File: config.mk
export PLATFORM = asap7
export DESIGN_NAME = uart_rx_core
export DESIGN_NICKNAME = d
export VERILOG_FILES = /design/src/rtl/uart_pkg.sv /design/src/rtl/uart_baud_tick.sv /design/src/rtl/uart_rx_core.sv
export SDC_FILE = /design/constraint.sdc
export NUM_CORES = 1
export LEC_CHECK = 0
export BUFFER_PORTS_ARGS = -buffer_cell BUFx2_ASAP7_75t_R
export CORE_UTILIZATION = 65
export CORNER = BC
export DETAILED_ROUTE_END_ITERATION = 12
export PLACE_DENSITY = 0.9
export SYNTH_ARGS = -nofsm -noshare
export SYNTH_HDL_FRONTEND = slang
export SYNTH_HIERARCHICAL = 1
export SYNTH_MINIMUM_KEEP_SIZE = 0
export SYNTH_SLANG_ARGS = --single-unit
File: constraint.sdc
# times in ps, capacitances in fF
create_clock -name Clk -period 920 [get_ports Clk]
set_clock_uncertainty 15 [all_clocks]
set_input_delay 92 -clock Clk [delete_from_list [all_inputs] [get_ports Clk]]
set_output_delay 92 -clock Clk [all_outputs]
set_load 1 [all_outputs]
File: src/rtl/uart_pkg.sv
// Shared UART definitions: receiver/transmitter FSM encoding, frame width and timing helpers.
package uart_pkg;

  localparam int DATA_BITS = 8;

  typedef enum logic [2:0] {
    IDLE,
    START,
    DATA,
    PARITY,
    STOP
  } uart_state_t;

  // Sample index closest to the bit centre when counting from the start edge.
  function automatic int mid_sample(input int oversample);
    return oversample / 2 - 1;
  endfunction

  function automatic int baud_div(input int clk_freq, input int baud, input int oversample);
    return clk_freq / (baud * oversample);
  endfunction

endpackage

File: src/rtl/uart_baud_tick.sv
// Oversample tick generator: one-clock pulse every DIV enabled clocks, restartable by clear.
// Tick is combinational from the counter; clear takes priority so ticks realign to a start edge.
module uart_baud_tick #(
  parameter int DIV = 27
) (
  input  logic Clk,
  input  logic Rst_n,
  input  logic clear,
  input  logic enable,
  output logic tick
);

  localparam int CW = (DIV > 1) ? $clog2(DIV) : 1;
  localparam logic [CW-1:0] LAST = CW'(DIV - 1);

  logic [CW-1:0] cnt;

  assign tick = enable && !clear && (cnt == LAST);

  always_ff @(posedge Clk or negedge Rst_n) begin
    if (!Rst_n) begin
      cnt <= '0;
    end else if (clear) begin
      cnt <= '0;
    end else if (enable) begin
      cnt <= tick ? '0 : cnt + 1'b1;
    end
  end

endmodule

File: src/rtl/uart_rx_core.sv
// UART receiver: synchronized, oversampled line decoded into bytes with frame/parity/overrun flags.
// Byte valid ~9.5 bit times after the start edge; an unacknowledged byte is overwritten and flags Overrun.
module uart_rx_core
  import uart_pkg::*;
#(
  parameter int CLK_FREQ   = 50000000,
  parameter int BAUD       = 9600,
  parameter int OVERSAMPLE = 16,
  parameter int PARITY_EN  = 0,
  parameter int PARITY_ODD = 0
) (
  input  logic       Clk,
  input  logic       Rst_n,
  input  logic       Rx,
  input  logic       RxAck,
  output logic [7:0] RxData,
  output logic       RxValid,
  output logic       FrameErr,
  output logic       ParityErr,
  output logic       Overrun,
  output logic       Busy
);

  localparam int              DIV      = baud_div(CLK_FREQ, BAUD, OVERSAMPLE);
  localparam int              SW       = (OVERSAMPLE > 1) ? $clog2(OVERSAMPLE) : 1;
  localparam int              BW       = $clog2(DATA_BITS);
  localparam logic [SW-1:0]   MID_IDX  = SW'(mid_sample(OVERSAMPLE));
  localparam logic [SW-1:0]   LAST_IDX = SW'(OVERSAMPLE - 1);
  localparam logic [BW-1:0]   LAST_BIT = BW'(DATA_BITS - 1);
  localparam logic            ODD      = (PARITY_ODD != 0);

  logic [1:0]           rx_sync;
  logic                 rx_hist;
  logic                 rx_s;
  logic [2:0]           line_seen;
  uart_state_t          state_q, state_d;
  logic [SW-1:0]        samp_cnt;
  logic [BW-1:0]        bit_cnt;
  logic [DATA_BITS-1:0] shreg;
  logic                 par_err_q;
  logic                 tick;
  logic                 mid;
  logic                 start_det;
  logic                 complete;

  assign rx_s = rx_sync[1];
  assign mid  = tick && (samp_cnt == MID_IDX);
  assign Busy = (state_q != IDLE);

  // line_seen marks when rx_hist holds a real line sample, so a line low out of reset is no edge.
  always_ff @(posedge Clk or negedge Rst_n) begin
    if (!Rst_n) begin
      rx_sync   <= 2'b11;
      rx_hist   <= 1'b1;
      line_seen <= '0;
    end else begin
      rx_sync   <= {rx_sync[0], Rx};
      rx_hist   <= rx_s;
      line_seen <= {line_seen[1:0], 1'b1};
    end
  end

  uart_baud_tick #(
    .DIV (DIV)
  ) u_tick (
    .Clk    (Clk),
    .Rst_n  (Rst_n),
    .clear  (start_det),
    .enable (Busy),
    .tick   (tick)
  );

  always_ff @(posedge Clk or negedge Rst_n) begin
    if (!Rst_n) begin
      state_q <= IDLE;
    end else begin
      state_q <= state_d;
    end
  end

  always_comb begin
    state_d   = state_q;
    start_det = 1'b0;
    complete  = 1'b0;
    case (state_q)
      IDLE: begin
        if (line_seen[2] && rx_hist && !rx_s) begin
          start_det = 1'b1;
          state_d   = START;
        end
      end
      START:  if (mid) state_d = rx_s ? IDLE : DATA;
      DATA:   if (mid && bit_cnt == LAST_BIT) state_d = (PARITY_EN != 0) ? PARITY : STOP;
      PARITY: if (mid) state_d = STOP;
      // Leave at the stop-bit centre so a back-to-back start edge is not missed.
      STOP: begin
        if (mid) begin
          state_d  = IDLE;
          complete = 1'b1;
        end
      end
      default: state_d = IDLE;
    endcase
  end

  always_ff @(posedge Clk or negedge Rst_n) begin
    if (!Rst_n) begin
      samp_cnt  <= '0;
      bit_cnt   <= '0;
      shreg     <= '0;
      par_err_q <= 1'b0;
    end else if (start_det) begin
      samp_cnt  <= '0;
      bit_cnt   <= '0;
      par_err_q <= 1'b0;
    end else begin
      if (tick) begin
        samp_cnt <= (samp_cnt == LAST_IDX) ? '0 : samp_cnt + 1'b1;
      end
      if (state_q == DATA && mid) begin
        shreg   <= {rx_s, shreg[DATA_BITS-1:1]};
        bit_cnt <= bit_cnt + 1'b1;
      end
      if (state_q == PARITY && mid) begin
        par_err_q <= rx_s ^ (^shreg) ^ ODD;
      end
    end
  end

  // A completion wins over an ack in the same cycle; the ack only suppresses Overrun.
  always_ff @(posedge Clk or negedge Rst_n) begin
    if (!Rst_n) begin
      RxData    <= '0;
      RxValid   <= 1'b0;
      FrameErr  <= 1'b0;
      ParityErr <= 1'b0;
      Overrun   <= 1'b0;
    end else if (complete) begin
      RxData    <= shreg;
      RxValid   <= 1'b1;
      FrameErr  <= !rx_s;
      ParityErr <= par_err_q;
      if (RxValid && !RxAck) begin
        Overrun <= 1'b1;
      end
    end else if (RxAck && RxValid) begin
      RxValid <= 1'b0;
      Overrun <= 1'b0;
    end
  end

endmodule
# --- Word level (Yosys, flattened, before mapping) ---
# Cells that the tools add are included.
word_totals:
  ff_bits: 46
  word_cells: 82
  output_inout_bits: 13
  mem_bits_ro: 0
  mem_count: 0
  input_bits: 4
  latchBits: 0
  mem_bits_rw: 0
op_classes:
  n_eq_ne: 14
  div_mod_pow: 0
  reduce_logical: 24
  muxes: 25
  multipliers: 0
  add_sub_neg: 3
  shift: 0
  n_lt_le_gt_ge: 0
  bitwise_logic: 2
op_table:
  columns: ["operator", "n"]
  rows:
  - ["$mux W9", 3]
  - ["$mux W3", 7]
  - ["$pmux W3 S5", 1]
  - ["$mux W4", 3]
  - ["$logic_and A1 B1 Y1", 10]
  - ["$mux W1", 10]
  - ["$ne A2 B2 Y1 const B", 5]
  - ["$reduce_bool A2 Y1", 5]
  - ["$add A9 B1 Y9 const B", 1]
  - ["$eq A9 B9 Y1 const B", 1]
  - ["$reduce_xor A8 Y1", 1]
  - ["$eq A3 B2 Y1 const B", 2]
  - ["$eq A3 B3 Y1 const B", 2]
  - ["$reduce_and A5 Y1", 1]
  - ["$add A4 B1 Y4 const B", 1]
  - ["$eq A4 B3 Y1 const B", 1]
  - ["$eq A4 B4 Y1 const B", 1]
  - ["$reduce_and A2 Y1", 2]
  - ["$add A3 B1 Y3 const B", 1]
  - ["$eq A3 B1 Y1 const B", 1]
  - ["$logic_not A1 Y1", 3]
  - ["$logic_not A3 Y1", 1]
  - ["$reduce_bool A3 Y1", 1]
  - ["$mux W2", 1]
  - ["3 further kinds", 3]

# --- Logic depth before layout (Yosys ltp) ---
# Gate-level depths: netlist (run 1).
logic_depth:
  ltp_word: 12
  mapped_depth: 15
  ltp_nobuf: 12

# --- Modules after synthesis ---
# The synthesis (run 1) kept the hierarchy.
by_module_without_submodules:
  columns: ["mod", "cells_each", "seq_area_each_um2", "area_per_inst_um2", "instances"]
  rows:
  - ["uart_rx_core", 158, 14.026, 25.457, 1]
  - ["uart_baud_tick", 54, 3.412, 7.888, 1]

# --- Worst setup path before layout (run 1) ---
# Ideal clock, no wire load.
synth_path:
  path_type: "register to register"
  from: "reg state_q[0]"
  to: "reg bit_cnt[1]"
  arrival_ps: 329.4
  n_path_buf: 2
  required_time_ps: 890.0
  setup_slack_ps: 560.6
  synth_period_minus_slack_ps: 359.4
  setup_time_ps: 15.0
  stages_incl_launch_ff: 15
  path_cell_list: "DFFASRHQNx1 -> NAND2x1 -> OR5x1 -> BUFx3 -> INVx6 -> INVx1 -> AND4x1 -> NAND3x1 -> INVx1 -> INVx2 -> OR5x1 -> OR4x1 -> BUFx6f -> OA21x2 -> NOR3x2"
synth_between:
  elab_chain_len: 8
  elab_cells_between_ends: 11
  classes_between: "eq/ne: 1; mux: 2; reduce/logical: 8"
synth_rtl:
  columns: ["element", "line", "source"]
  rows:
  - ["start, declared", "uart_rx_core.sv:36", "uart_state_t state_q, state_d;"]
  - ["start signal, assigned", "uart_rx_core.sv:77", "state_q <= state_d;"]
  - ["$logic_not A3 Y1", "uart_rx_core.sv:85", "case (state_q)"]
  - ["$mux W1", "uart_rx_core.sv:85", null]
  - ["via start_det", "uart_rx_core.sv:43", "logic start_det;"]
  - ["$logic_not A1 Y1", "uart_baud_tick.sv:18", "assign tick = enable && !clear && (cnt == LAST);"]
  - ["$logic_and A1 B1 Y1 (2 in series)", "uart_baud_tick.sv:18", null]
  - ["via tick", "uart_rx_core.sv:41", "logic tick;"]
  - ["$logic_and A1 B1 Y1", "uart_rx_core.sv:47", "assign mid = tick && (samp_cnt == MID_IDX);"]
  - ["$logic_and A1 B1 Y1", "uart_rx_core.sv:120", "if (state_q == DATA && mid) begin"]
  - ["$reduce_bool A2 Y1 (no line)", null, null]
  - ["end signal, assigned", "uart_rx_core.sv:122", "bit_cnt <= bit_cnt + 1'b1;"]
  - ["end, declared", "uart_rx_core.sv:38", "logic [BW-1:0] bit_cnt;"]
# The timed path passes the listed nets, and every way through them passes these cells.
# A chain may end at the register's enable or synchronous reset.

# --- Worst setup path after layout (run 1) ---
# Same ends and word-level chain as after synthesis.

==> run summary, run 1 <==
====================================================================================================
Run status ............................................................................ finished clean
Utilization of the core after routing .................................................        75.7%
Clock-pin slew reported for the worst setup and hold paths after clock tree synthesis .        31 ps
Instance area after placement .........................................................     37.3 µm²
Hold-fix buffers at CTS ...............................................................            0
Port-buffer cells .....................................................................           16
CP required ...........................................................................       933 ps
Synth-to-layout area growth ...........................................................        13.6%
Clock tree from TritonCTS .............................................................        built
Starting Density ......................................................................        66.6%
Crit path capture type ................................................................     register
CTS sink cnt ..........................................................................           46
Slew of the pin with the lowest slew margin ...........................................       158 ps
Max FO, Critical Path .................................................................           10
Maximum frequency from static timing analysis .........................................     2400 MHz
Routed vias/inst ......................................................................         6.04
M4 WL post-DR .........................................................................        57 µm
Post-synthesis cell count .............................................................          212
Number of global-route vias before repair .............................................        1,777
Site Rows .............................................................................           26
Final worst path period need ..........................................................       417 ps
Hold violation total from the final report ............................................            0
Worst Path Arrival ....................................................................       431 ps
Final nets ............................................................................          277
CTS resizes ...........................................................................            0
Number of DRC violations after detailed-routing iteration 0 ...........................           37
Global-route layer with the greatest usage ............................................           M2
Die outline area ......................................................................     83.9 µm²
M2 capacity usage during global routing ...............................................        19.0%
Area share of the leading cell type in the synthesized netlist ........................        52.3%
Tot GR Track Use ......................................................................        7.56%
Maximum number of pins on one net before global-route repair ..........................           47
Average cell area after synthesis .....................................................    0.157 µm²
Most frequent cells in the layout ..................................................... TIEHIx1_ASAP7_75t_R (47), DFFASRHQNx1_ASAP7_75t_R (46), INVx1_ASAP7_75t_R (28), BUFx2_ASAP7_75t_R (21), AND2x2_ASAP7_75t_R (16)
Top cells by area in the synthesized netlist .......................................... DFFASRHQNx1_ASAP7_75t_R (52%), XNOR2x2_ASAP7_75t_R (5.3%), AND2x2_ASAP7_75t_R (4.2%)
Core area .............................................................................     50.0 µm²
Max Slew Vio Count ....................................................................            0
Antenna Nets Post-Route ...............................................................            0
Cell area after synthesis .............................................................     33.3 µm²
RSZ-0062 raised after global routing ..................................................           no
M3 layer wire length in the routed design .............................................       229 µm
Total of flip-flops plus latches after synthesis ......................................           46
CTS Buffer Depth ......................................................................            2
Final design instance area without fill ...............................................     37.9 µm²
Total Wirelength ......................................................................       480 µm
Worst hold path class ................................................................. register to register
Total negative setup slack ............................................................         0 ps
Post-route M2 wirelength ..............................................................       180 µm
Maximum ir drop on the vdd rail .......................................................      1.10 mV
Count of unique library cells instantiated by Yosys ...................................           34
Number of buffers inserted to repair setup after CTS ..................................            0
Clock buffer count from CTS ...........................................................            5
Clock root buffer master .............................................................. BUFx2_ASAP7_75t_R
Final global-route overflow total .....................................................            0
Ant diodes ............................................................................            0
Latest clock arrival within the worst-skew pair .......................................        42 ps
Leakage power total ...................................................................      18.4 nW
DRC violation count after routing .....................................................            0
M3 global-route usage .................................................................        13.5%
Fraction of the cycle the final worst path needs ......................................        45.4%
Worst-case headroom to the max-slew limit .............................................        50.8%
Routed wire per std cell ..............................................................      1.47 µm
Post-detailed-placement half-perimeter wirelength .....................................       368 µm
I/O Pins ..............................................................................           17
First-pass DRT Iterations .............................................................            4
Total power consumption of the routed design ..........................................     0.149 mW
Number of levels in the clock H-tree ..................................................            2
Most common cell after layout, fill and taps aside .................................... TIEHIx1_ASAP7_75t_R
Post-synthesis sequential area ratio ..................................................        52.3%
Yosys warning count ...................................................................           33
Overall via count from detail_route ...................................................        1,969
Critical path type .................................................................... register to register
Width of the die ......................................................................      9.16 µm
Kind of start point of the critical path ..............................................     register
Number of max-cap violations ..........................................................            0
Final weighted congestion in routability-driven placement .............................        0.554
Fraction of final layout cells with drive strength greater than 1 .....................        28.5%
Wire length of the first global-routing pass ..........................................       823 µm
Die Y-Extent ..........................................................................      9.16 µm
Top cell type by total area after synthesis ........................................... DFFASRHQNx1_ASAP7_75t_R
Final setup violation count ...........................................................            0
Ratio of total power to cell area .....................................................  3920 nW/µm²
Global-route M4 utilization ...........................................................        2.59%
====================================================================================================
stage by stage:
step | setup WS (ps) | std cells | hold WS [ps]
floorplan | 561 | 257 | 15.8
global placement | 522 | 318 | 16.1
detailed placement | 512 | 318 | 16.8
CTS | 505 | 326 | 17.1
global route | 490 | 326 | 17.2
finish | 503 | 326 | 16.9
flip-flops by register name, indices dropped and copies added (netlist names):
| signal | cells |
|---|---|
| u_tick/cnt | 9 |
| Overrun | 1 |
| RxData | 8 |
| state_q | 3 |
| rx_hist | 1 |
| RxValid | 1 |
| shreg | 8 |
| rx_sync | 2 |
| line_seen | 3 |
| samp_cnt | 4 |
| FrameErr | 1 |
| ParityErr | 1 |
| bit_cnt | 3 |
| par_err_q | 1 |
cells by family (layout without fill, tap and decap cells):
group	Yosys count	after routing	synth area share, %
xor+xnor	16	16	7.78
compound gates	36	36	11.7
other cells	2	47	0.262
buf+inv	37	54	6.34
flops	46	46	52.3
simple gates	75	75	21.6
layout make-up:
| type | instances | area (µm²) |
|---|---|---|
| clock buffer | 5 | 0.365 |
| clock inverter | 3 | 0.248 |
| fill | 259 | 12.1 |
| inverter | 30 | 1.40 |
| multi-input combinational | 127 | 13.7 |
| sequential | 46 | 17.4 |
| tap | 52 | 1.52 |
| tie | 47 | 2.06 |
| timing repair buffer | 16 | 1.17 |
power breakdown:
| group | internal (mW) | switching [mW] | leakage, nW |
|---|---|---|---|
| Clock | 0.00957 | 0.0256 | 0.397 |
| Combinational | 0.0215 | 0.0200 | 13.2 |
| Sequential | 0.0601 | 0.0118 | 4.85 |
| Total | 0.0912 | 0.0574 | 18.4 |
synthesized netlist by cell type, drive strengths merged:
cell type / count
NAND3: 1
OR3: 10
OA211: 2
AOI21: 7
AND3: 11
AND5: 1
XNOR2: 13
AO32: 1
OR2: 1
OA21: 13
TIEHI: 2
XOR2: 3
OAI21: 6
INV: 30
AND2: 17
OR4: 6
AOI211: 1
AO21: 6
NOR2: 4
NAND2: 15
AND4: 6
BUF: 7
DFFASRHQN: 46
OR5: 2
NOR3: 1
worst paths after layout:
path,start,endpoint,slack (ps),cells past startpoint
max,state_q[0]$_DFFE_PN0P_,bit_cnt[1]$_DFFE_PN0P_,503,12
min,line_seen[0]$_DFF_PN0_,line_seen[1]$_DFF_PN0_,17,1
max reg2reg,state_q[0]$_DFFE_PN0P_,bit_cnt[1]$_DFFE_PN0P_,503,12
min reg2reg,line_seen[0]$_DFF_PN0_,line_seen[1]$_DFF_PN0_,17,1
max in group asynchronous,Rst_n,rx_sync[1]$_DFF_PN1_,765,1
min in group asynchronous,Rst_n,u_tick/cnt[7]$_DFFE_PN0P_,56,1
critical path: stages (launching register included):
cell and delay, ps:
DFFASRHQNx1_ASAP7_75t_R 62, NAND2x1_ASAP7_75t_R 23, OR5x1_ASAP7_75t_R 44, INVx6_ASAP7_75t_R 13, INVx1_ASAP7_75t_R 28, AND4x1_ASAP7_75t_R 28, NAND3x1_ASAP7_75t_R 13, INVx1_ASAP7_75t_R 17
INVx2_ASAP7_75t_R 9, OR5x1_ASAP7_75t_R 48, OR4x1_ASAP7_75t_R 58, OA21x2_ASAP7_75t_R 32, NOR3x2_ASAP7_75t_R 9
per-layer routing:
layer,part of all wire (%),up-vias
M7,0,-
M6,0,0
M5,2.5,0
M4,12,14
M3,48,126
M2,38,1065
M1,-,764
Note: power is estimated with default switching activity, not from simulation.
==> run 2: changes to the inputs <==
ABC_AREA = 1   (was not set)
CORE_UTILIZATION = 55   (was 65)
PLACE_DENSITY = 0.81   (was 0.9)
clock period = 350 ps   (was 920 ps; I/O delays follow)
==> run 2 against run 1 <==
- the run now ends with negative hold slack unresolved
- via count rose by 8.0%
- first-iteration DRC count rose by 24%
- largest cell class unchanged
- core utilization fell by 8.8 points
- maximum frequency rose by 24%
- largest power group is now combinational cells
- area after synthesis rose by 8.4%
- cell area rose by 11%
- highest routed layer unchanged
- sequential cell count did not move
==> run summary, run 2 <==
====================================================================================================
Run status ............................................................................ finished, violations left
Violations in the final reports ....................................................... negative hold slack
Clock root buffer master .............................................................. BUFx2_ASAP7_75t_R
Critical path type .................................................................... register to register
Wire length of the first global-routing pass ..........................................       866 µm
M3 layer wire length in the routed design .............................................       240 µm
I/O Pins ..............................................................................           17
Clock tree from TritonCTS .............................................................        built
Yosys warning count ...................................................................           33
Post-synthesis cell count .............................................................          249
Site Rows .............................................................................           29
Final nets ............................................................................          328
Final worst path period need ..........................................................       336 ps
Average cell area after synthesis .....................................................    0.145 µm²
Maximum ir drop on the vdd rail .......................................................      2.50 mV
Clock-pin slew reported for the worst setup and hold paths after clock tree synthesis .        34 ps
Antenna Nets Post-Route ...............................................................            0
Routed vias/inst ......................................................................         5.55
Synth-to-layout area growth ...........................................................        16.6%
Most frequently used flop master after synthesis ...................................... DFFASRHQNx1_ASAP7_75t_R
Total power consumption of the routed design ..........................................     0.443 mW
Most frequently used cell type in the post-synthesis netlist .......................... DFFASRHQNx1_ASAP7_75t_R
Post-route worst setup slack ..........................................................      14.4 ps
Top cells by area in the synthesized netlist .......................................... DFFASRHQNx1_ASAP7_75t_R (48%), NOR2x1_ASAP7_75t_R (8.5%), NAND2x1_ASAP7_75t_R (6.0%)
Number of DRC violations after detailed-routing iteration 0 ...........................           46
Leading registers by flop count ....................................................... u_tick/cnt x9, RxData x8, shreg x8
Worst setup slack before clock tree synthesis .........................................      10.2 ps
Final global-route overflow total .....................................................            0
Total negative setup slack ............................................................         0 ps
Crit path capture type ................................................................     register
CTS Buffer Depth ......................................................................            2
Tot GR Track Use ......................................................................        6.57%
Number of levels in the clock H-tree ..................................................            2
Clock buffer count from CTS ...........................................................            5
Width of the die ......................................................................      10.1 µm
Utilization of the core after routing .................................................        66.9%
Final setup violation count ...........................................................            0
Count of unique library cells instantiated by Yosys ...................................           29
Most frequent cells in the layout ..................................................... TIEHIx1_ASAP7_75t_R (47), DFFASRHQNx1_ASAP7_75t_R (46), INVx1_ASAP7_75t_R (40), NOR2x1_ASAP7_75t_R (35)
Die outline area ......................................................................      102 µm²
Ratio of total power to cell area ..................................................... 10,500 nW/µm²
Worst hold path class ................................................................. primary input to asynchronous set/reset pin
Worst hold slack ......................................................................    -0.378 ps
Worst-case headroom to the max-slew limit .............................................        52.0%
DRC violation count after routing .....................................................            0
M4 WL post-DR .........................................................................        37 µm
Max Slew Vio Count ....................................................................            0
Maximum number of pins on one net before global-route repair ..........................           47
Number of max-cap violations ..........................................................            0
Fraction of the cycle the final worst path needs ......................................        95.9%
CTS sink cnt ..........................................................................           46
Area share of the leading cell type in the synthesized netlist ........................        48.2%
First-pass DRT Iterations .............................................................            3
Cell count after placement ............................................................          368
Most common cell after layout, fill and taps aside .................................... TIEHIx1_ASAP7_75t_R
Kind of start point of the critical path ..............................................     register
Slew of the pin with the lowest slew margin ...........................................       154 ps
Routed wire per std cell ..............................................................      1.30 µm
Beginning of the worst register-to-register path ...................................... state_q[0]$_DFFE_PN0P_
Maximum frequency from static timing analysis .........................................     2980 MHz
Port-buffer cells .....................................................................           16
Instance area after placement .........................................................     40.9 µm²
Starting Density ......................................................................        57.4%
Post-detailed-placement half-perimeter wirelength .....................................       380 µm
Post-route M2 wirelength ..............................................................       208 µm
Hold violation total from the final report ............................................            2
Latest clock arrival within the worst-skew pair .......................................        43 ps
Endpoint of the lowest-slack register-to-register path ................................ shreg[1]$_DFFE_PN0P_
Max FO, Critical Path .................................................................           16
FFs w/ async S/R, synth ...............................................................         100%
Total Wirelength ......................................................................       498 µm
Cell area after synthesis .............................................................     36.2 µm²
Final design instance area without fill ...............................................     42.2 µm²
Leakage power total ...................................................................      19.9 nW
Total of flip-flops plus latches after synthesis ......................................           46
Top cell type by total area after synthesis ........................................... DFFASRHQNx1_ASAP7_75t_R
Core area .............................................................................     63.0 µm²
Final Non-Filler Cells ................................................................          383
Die Y-Extent ..........................................................................      10.1 µm
Number of global-route vias before repair .............................................        1,961
Cell depth of the worst flop-to-flop path .............................................           16
RSZ-0062 raised after global routing ..................................................           no
Worst Path Arrival ....................................................................       350 ps
Setup slack of the worst register-to-register path ....................................        14 ps
CP required ...........................................................................       364 ps
Fraction of final layout cells with drive strength greater than 1 .....................        22.8%
Flip-flop count of the largest register after layout ..................................            9
Overall via count from detail_route ...................................................        2,127
Post-synthesis sequential area ratio ..................................................        48.2%
Ant diodes ............................................................................            0
Final weighted congestion in routability-driven placement .............................        0.543
Commonest cells in the netlist ........................................................ DFFASRHQNx1_ASAP7_75t_R (46), INVx1_ASAP7_75t_R (41), NOR2x1_ASAP7_75t_R (35), NAND2x1_ASAP7_75t_R (25), AO21x1_ASAP7_75t_R (22)
Most flops, register ..................................................................   u_tick/cnt
====================================================================================================
==> run 2: cell types whose count changed in the layout (fill, tap and decap cells not counted), moves of 9 or more <==
cell,before,now
NAND2x1_ASAP7_75t_R,15,25
OA21x2_ASAP7_75t_R,13,4
XNOR2x2_ASAP7_75t_R,11,2
OR3x1_ASAP7_75t_R,9,0
INVx1_ASAP7_75t_R,28,40
AO21x1_ASAP7_75t_R,6,22
AND2x2_ASAP7_75t_R,16,1
NOR2x1_ASAP7_75t_R,4,35
==> run 2: worst max path at each step <==
stage | startpoint | to | slack, ps | depth (start not counted)
after floorplan | state_q[0]$_DFFE_PN0P_ | bit_cnt[0]$_DFFE_PN0P_ | 12 | 17
after global placement | state_q[0]$_DFFE_PN0P_ | bit_cnt[1]$_DFFE_PN0P_ | 19 | 16
after detailed placement | state_q[0]$_DFFE_PN0P_ | bit_cnt[1]$_DFFE_PN0P_ | 10 | 16
after CTS | state_q[1]$_DFFE_PN0P_ | bit_cnt[1]$_DFFE_PN0P_ | 6 | 16
after global routing | state_q[0]$_DFFE_PN0P_ | shreg[1]$_DFFE_PN0P_ | 2 | 16
final | state_q[0]$_DFFE_PN0P_ | shreg[1]$_DFFE_PN0P_ | 14 | 16
==> run 2: cell type report <==
class | count | area (µm²)
timing repair buffer | 27 | 2.13
tie | 47 | 2.06
tap | 58 | 1.69
clock buffer | 5 | 0.365
fill | 335 | 20.8
clock inverter | 3 | 0.292
multi-input combinational | 151 | 16.0
sequential | 46 | 17.4
inverter | 46 | 2.19
==> run 2: repair_timing <==
| item | in CTS | in global routing |
|---|---|---|
| setup buffers | 0 | 3 |
| setup endpoints to repair | 0 | 9 |
| hold endpoints to repair | 3 | 0 |
| hold buffers | 4 | 0 |
| gates resized for setup | 0 | 0 |
==> run 2: logic make-up (layout without fill, tap and decap cells) <==
family	count (synthesis)	count (layout)	share of synthesized area, %
flops	46	46	48.2
other cells	2	47	0.242
buf+inv	50	81	7.30
compound gates	47	47	13.7
xor+xnor	10	10	4.44
simple gates	94	94	26.1
==> run 2: worst max-delay path, cell delays in order (launching register included) <==
cell and delay [ps]:
DFFASRHQNx1_ASAP7_75t_R 54, AND3x1_ASAP7_75t_R 35, NAND2x2_ASAP7_75t_R 10, INVx2_ASAP7_75t_R 17, INVx4_ASAP7_75t_R 9, NAND2x2_ASAP7_75t_R 15, INVx4_ASAP7_75t_R 10, AND2x4_ASAP7_75t_R 16
NAND2x2_ASAP7_75t_R 9, NOR2x2_ASAP7_75t_R 12, NAND2x2_ASAP7_75t_R 16, NOR2x2_ASAP7_75t_R 14, NAND2x2_ASAP7_75t_R 23, INVx4_ASAP7_75t_R 9, NAND2x2_ASAP7_75t_R 12, BUFx6f_ASAP7_75t_R 20
AO21x1_ASAP7_75t_R 17
==> run 2: layer usage <==
| metal | GRT usage [%] | vias up | share of wire, % |
|---|---|---|---|
| M1 | - | 867 | - |
| M2 | 15.7 | 1177 | 42 |
| M3 | 12.4 | 69 | 48 |
| M4 | 2.39 | 14 | 7.4 |
| M5 | 1.86 | 0 | 2.2 |
| M6 | 0 | 0 | 0 |
| M7 | 0 | - | 0 |
==> run 2: where the power goes <==
part / leakage (nW) / switching [mW] / internal [mW]
Combinational: 14.7 / 0.118 / 0.0647
Sequential: 4.77 / 0.0162 / 0.146
Clock: 0.446 / 0.0715 / 0.0270
Total: 19.9 / 0.205 / 0.237
